==> config.mk <==
export PLATFORM = asap7
export DESIGN_NAME = tanh_pwl_stream
export DESIGN_NICKNAME = d
export VERILOG_FILES = /design/src/rtl/tanh_pwl_pkg.sv /design/src/rtl/tanh_pwl_lane.sv /design/src/rtl/tanh_pwl_stream.sv
export SDC_FILE = /design/constraint.sdc
export NUM_CORES = 1
export LEC_CHECK = 0
export ABC_AREA = 1
export BUFFER_PORTS_ARGS = -buffer_cell BUFx2_ASAP7_75t_R
export CORE_MARGIN = 0.5
export CORE_UTILIZATION = 50
export CORNER = BC
export CTS_CLUSTER_SIZE = 14
export DETAILED_ROUTE_END_ITERATION = 6
export GPL_TIMING_DRIVEN = 0
export PLACE_DENSITY_LB_ADDON = 0.25
export SYNTH_ARGS = -nofsm -noshare
export SYNTH_HDL_FRONTEND = slang
export SYNTH_HIERARCHICAL = 1
export SYNTH_MINIMUM_KEEP_SIZE = 0
export SYNTH_SLANG_ARGS = --single-unit
==> constraint.sdc <==
# times in ps, capacitances in fF
create_clock -name clk -period 350 [get_ports clk]
set_input_delay 52.5 -clock clk [delete_from_list [all_inputs] [get_ports clk]]
set_output_delay 52.5 -clock clk [all_outputs]
set_load 3 [all_outputs]
==> src/rtl/tanh_pwl_pkg.sv <==
`default_nettype none
// ============================================================================
// Module   : tanh_pwl_pkg
// Brief    : Mode encoding and WIDTH-derived breakpoints for the tanh unit.
// Revision : 1.0 - initial release
// ============================================================================
package tanh_pwl_pkg;

    typedef enum logic {
        TANH_MODE_PWL  = 1'b0,
        TANH_MODE_HARD = 1'b1
    } tanh_mode_e;

    // 0.5 in the Q2.(WIDTH-2) input format
    function automatic int tanh_half(input int width);
        return 1 << (width - 3);
    endfunction

    function automatic int tanh_thresh(input int width);
        return 3 * tanh_half(width);
    endfunction

    function automatic int tanh_max(input int width);
        return (1 << (width - 1)) - 1;
    endfunction

    // 0.25 in the Q1.(WIDTH-1) output format
    function automatic int tanh_offset(input int width);
        return 1 << (width - 3);
    endfunction

endpackage
`default_nettype wire

==> src/rtl/tanh_pwl_lane.sv <==
`default_nettype none
// ============================================================================
// Module   : tanh_pwl_lane
// Brief    : Combinational |x| -> |y| mapping for one lane (PWL or hard tanh).
// Revision : 1.0 - initial release
// ============================================================================
module tanh_pwl_lane
    import tanh_pwl_pkg::*;
#(
    parameter int WIDTH = 8
) (
    input  logic [WIDTH-1:0] i_mag,
    input  tanh_mode_e       i_mode,
    output logic [WIDTH-1:0] o_y
);

    localparam logic [WIDTH:0] c_half   = (WIDTH+1)'(tanh_half(WIDTH));
    localparam logic [WIDTH:0] c_thresh = (WIDTH+1)'(tanh_thresh(WIDTH));
    localparam logic [WIDTH:0] c_max    = (WIDTH+1)'(tanh_max(WIDTH));
    localparam logic [WIDTH:0] c_offset = (WIDTH+1)'(tanh_offset(WIDTH));

    logic [WIDTH:0] w_mag;
    logic [WIDTH:0] w_dbl;
    logic [WIDTH:0] w_raw;

    // One extra bit so |-2.0| doubled does not wrap before the clamp
    assign w_mag = {1'b0, i_mag};
    assign w_dbl = {i_mag, 1'b0};

    always_comb begin
        w_raw = c_max;
        if (i_mode == TANH_MODE_HARD) begin
            w_raw = w_dbl;
        end else if (w_mag < c_half) begin
            w_raw = w_dbl;
        end else if (w_mag < c_thresh) begin
            w_raw = w_mag + c_offset;
        end
        o_y = (w_raw > c_max) ? c_max[WIDTH-1:0] : w_raw[WIDTH-1:0];
    end

endmodule
`default_nettype wire

==> src/rtl/tanh_pwl_stream.sv <==
`default_nettype none
// ============================================================================
// Module   : tanh_pwl_stream
// Brief    : 3-stage streaming tanh unit, CHANNELS lanes, valid/ready both
//            sides. Define TANH_PWL_SAT_STATS_EN to add the sat_count port.
// Revision : 1.0 - initial release
// ============================================================================
module tanh_pwl_stream
    import tanh_pwl_pkg::*;
#(
    parameter int WIDTH    = 8,
    parameter int CHANNELS = 4
) (
    input  logic                      clk,
    input  logic                      rst_n,
    input  logic                      in_valid,
    output logic                      in_ready,
    input  logic                      in_mode,
    input  logic [CHANNELS*WIDTH-1:0] in_data,
    output logic                      out_valid,
    input  logic                      out_ready,
    output logic [CHANNELS*WIDTH-1:0] out_data
`ifdef TANH_PWL_SAT_STATS_EN
    ,
    output logic [31:0]               sat_count
`endif
);

    localparam logic [WIDTH-1:0] c_max = WIDTH'(tanh_max(WIDTH));

    logic                           w_adv;
    logic [CHANNELS-1:0]            w_sign;
    logic [CHANNELS-1:0][WIDTH-1:0] w_abs;
    logic [CHANNELS-1:0][WIDTH-1:0] w_lane_y;
    logic [CHANNELS-1:0][WIDTH-1:0] w_out;

    logic                           r_s1_valid;
    tanh_mode_e                     r_s1_mode;
    logic [CHANNELS-1:0]            r_s1_sign;
    logic [CHANNELS-1:0][WIDTH-1:0] r_s1_mag;

    logic                           r_s2_valid;
    logic [CHANNELS-1:0]            r_s2_sign;
    logic [CHANNELS-1:0][WIDTH-1:0] r_s2_mag;

    logic                           r_s3_valid;
    logic [CHANNELS-1:0][WIDTH-1:0] r_s3_data;

    // Whole pipeline moves in lock-step; bubbles are kept, not squeezed out
    assign w_adv     = ~r_s3_valid | out_ready;
    assign in_ready  = w_adv;
    assign out_valid = r_s3_valid;
    assign out_data  = r_s3_data;

    for (genvar k = 0; k < CHANNELS; k++) begin : g_lane
        logic [WIDTH-1:0] w_x;

        assign w_x       = in_data[k*WIDTH +: WIDTH];
        assign w_sign[k] = w_x[WIDTH-1];
        assign w_abs[k]  = w_x[WIDTH-1] ? -w_x : w_x;

        tanh_pwl_lane #(
            .WIDTH (WIDTH)
        ) u_lane (
            .i_mag  (r_s1_mag[k]),
            .i_mode (r_s1_mode),
            .o_y    (w_lane_y[k])
        );

        assign w_out[k] = r_s2_sign[k] ? -r_s2_mag[k] : r_s2_mag[k];
    end : g_lane

    always_ff @(posedge clk or negedge rst_n) begin
        if (!rst_n) begin
            r_s1_valid <= 1'b0;
            r_s1_mode  <= TANH_MODE_PWL;
            r_s1_sign  <= '0;
            r_s1_mag   <= '0;
            r_s2_valid <= 1'b0;
            r_s2_sign  <= '0;
            r_s2_mag   <= '0;
            r_s3_valid <= 1'b0;
            r_s3_data  <= '0;
        end else if (w_adv) begin
            r_s1_valid <= in_valid;
            r_s2_valid <= r_s1_valid;
            r_s3_valid <= r_s2_valid;
            if (in_valid) begin
                r_s1_mode <= tanh_mode_e'(in_mode);
                r_s1_sign <= w_sign;
                r_s1_mag  <= w_abs;
            end
            if (r_s1_valid) begin
                r_s2_sign <= r_s1_sign;
                r_s2_mag  <= w_lane_y;
            end
            if (r_s2_valid) begin
                r_s3_data <= w_out;
            end
        end
    end

`ifdef TANH_PWL_SAT_STATS_EN
    logic [31:0] r_sat_count;
    logic [31:0] w_sat_inc;
    logic [32:0] w_sat_sum;

    always_comb begin
        w_sat_inc = '0;
        for (int k = 0; k < CHANNELS; k++) begin
            if (r_s2_mag[k] == c_max) begin
                w_sat_inc = w_sat_inc + 32'd1;
            end
        end
        w_sat_sum = {1'b0, r_sat_count} + {1'b0, w_sat_inc};
    end

    // Counted as the beat leaves S2, so a held beat is counted exactly once
    always_ff @(posedge clk or negedge rst_n) begin
        if (!rst_n) begin
            r_sat_count <= '0;
        end else if (w_adv && r_s2_valid) begin
            r_sat_count <= w_sat_sum[32] ? '1 : w_sat_sum[31:0];
        end
    end

    assign sat_count = r_sat_count;
`endif

endmodule
`default_nettype wire

==> reports/metrics.yaml <==
status: "finished clean"
relSlewSlack: 0.581
grt_pass1_wl_um: 2580
fill_cells: 1120
final_core_util: 0.590
cts-buffers-inserted: 9
grt_overflow_total: 0
syn_area_um2: 102
syn_to_final_growth_pct: 15.5
cts_setup_buffers: 0
layout.cells.non_filler: 1078
io_buffers: 70
endpoint_kind: "primary output"
place_hpwl_um: 1250
drt-initial-drc-count: 132
cts_hold_buf: 0
min_path_type: "primary input to flop"
holdPathStages: 4
grt_pass1_vias: 5676
drt_pass1_iterations: 3
cap_violations: 0
synth_largest_area_cell: "DFFASRHQNx1"
syn_inst: 779
ys_seq_area_frac: 0.402
power.density_mw_per_mm2: 22300
multi_input_area_um2: 50.0
min-delay-start: "in_data[22]"
start_util: 0.511
regToRegSetupSlack_ps: 173
worstReg2RegEnd: "r_s2_mag[26]"
syn_area_per_cell_um2: 0.131
synth_flop_cell: "DFFASRHQNx1"
nets: 1006
critPathKind: "flop to primary output"
clk_latency_ps: 50
path_clk_slew_ps: 22
place_congestion: 0.543
vdd_drop_max_uv: 5350
grt_start_max_net_pins: 41
m3WireLength_um: 750
fin_worst_skew_ps: 3.45
register_area_um2: 40.9
fin_crit_sh: 0.613
wire_per_inst_um: 1.42
postSynth.asyncResetShare: 1.00
top_layer: "M5"
routed-wl-m4_um: 89
synth_cell_type_count: 28
timing.rr.start: "r_s1_mode"
root_buffer: "BUFx4"
drt-vias-per-instance: 5.76
drc: 0
htree_levels: 3
placedCellCount: 1062
path_max_fanout: 7
finalCriticalPeriod_ps: 215
vias: 6205
die_area_um2: 233
design.core.area_um2: 199
drive_above_1_share: 0.257
synth.ff_latch_count: 108
rsz0062_at_grt: "no"
cts_buffer_depth: 2
start_kind: "flop"
row_count: 52
finalHoldViolCount: 0
fin_hold_ws_ps: 19.2
slew_violations: 0
cts_tree: "built"
finalSetupViolations: 0
clkSinkCount: 108
n_antenna_cell: 0
worstMarginPinSlew_ps: 134
synth_area_leaders: "DFFASRHQNx1 40%, NAND2x1 7.6%, OAI21x1 7.6%, AO21x1 7.2%, NOR2x1 7.0%"
num_io_pins: 71
post_cts_resized: 0
die_y_um: 15.3
yosysMostFrequentCell: "INVx1"
tns_ps: 0
leakagePower_uw: 0.0576
synth_common_cells: "128 x INVx1, 108 x DFFASRHQNx1, 89 x NAND2x1"
ys_warn_count: 36
max_freq_mhz: 4660
die_x_um: 15.3
track_usage: 0.0852
route.layer.m2.wl_um: 663
required_ps: 298
routed_wl_um: 1530
rr_worst_depth: 7
arrival_ps: 162
fin_total_pwr_uw: 2620
synth_top_area_share: 0.402
hold_path_end: "r_s1_mag[22]"
postRouteAntennaNets: 0
-- critical path: stages, from the launching register on --
cell         delay, ps
DFFASRHQNx1         51
NOR2x2              21
INVx4               15
BUFx2               20
-- state kept, by name, summed over array words and instances, names as in the netlist, 4 cells and up --
name,cells
out_data,32
r_s1_mag,32
r_s1_sign,4
r_s2_mag,32
r_s2_sign,4
-- kinds of logic after synthesis --
| family | after synthesis | share of synthesized area |
|---|---|---|
| AOI/OAI and AO/OA | 181 | 0.184 |
| xor gates and xnor gates | 48 | 0.0756 |
| buffers and inverters | 198 | 0.104 |
| DFF | 108 | 0.402 |
| other | 5 | 0.00215 |
| and+or+nand+nor | 239 | 0.232 |
-- how the worst max path moves through the flow --
stage                          from           end  slack [ps]  depth (start not counted)
after floorplan           r_s1_mode  r_s2_mag[17]         189                          7
after global placement        rst_n   out_data[8]         159                          1
after detailed placement  out_ready  r_s1_mag[28]         164                          7
after CTS                 out_valid      in_ready         134                          3
after global routing      out_valid      in_ready         128                          3
final                     out_valid      in_ready         135                          3
-- cell type report --
type / instances / area share
Inverter: 159 / 0.0644
Timing Repair Buffer: 72 / 0.0489
Multi-Input combinational cell: 468 / 0.426
Tap cell: 104 / 0.0258
Tie cell: 112 / 0.0417
Buffer: 39 / 0.0259
Clock buffer: 15 / 0.0187
Clock inverter: 1 / 0.000620
Sequential cell: 108 / 0.348
-- layout by cell type, fill, tap and decap left out, types with 18 or more instances in the layout --
cell         Yosys  layout
AO21x1          84      84
NOR2x1          81      81
AOI21x1         24      24
BUFx2           33     103
AND2x2          18      18
TIEHIx1          1     108
INVx2           21      21
DFFASRHQNx1    108     108
XOR2x2          36      36
OAI21x1         66      66
INVx1          128     128
NAND2x1         89      89
-- power breakdown --
part / switching [uW] / total (uW) / internal, uW
clock network: 151 / 316 / 166
registers: 126 / 819 / 694
logic: 812 / 1490 / 674
total: 1090 / 2620 / 1530
-- per-layer routing --
metal  GRT usage  up-vias
M1             -     2621
M2         0.216     3362
M3         0.166      193
M4        0.0146       29
M5        0.0228        0
M6             0        0
M7             0        -
-- per-stage QoR --
stage,cell area [um2],worst slack [ps]
detailed placement,115,164
global placement,115,159
finish,118,135
CTS,118,134
global route,118,128
floorplan,106,189
No activity file was read; power rests on OpenSTA's default activity.
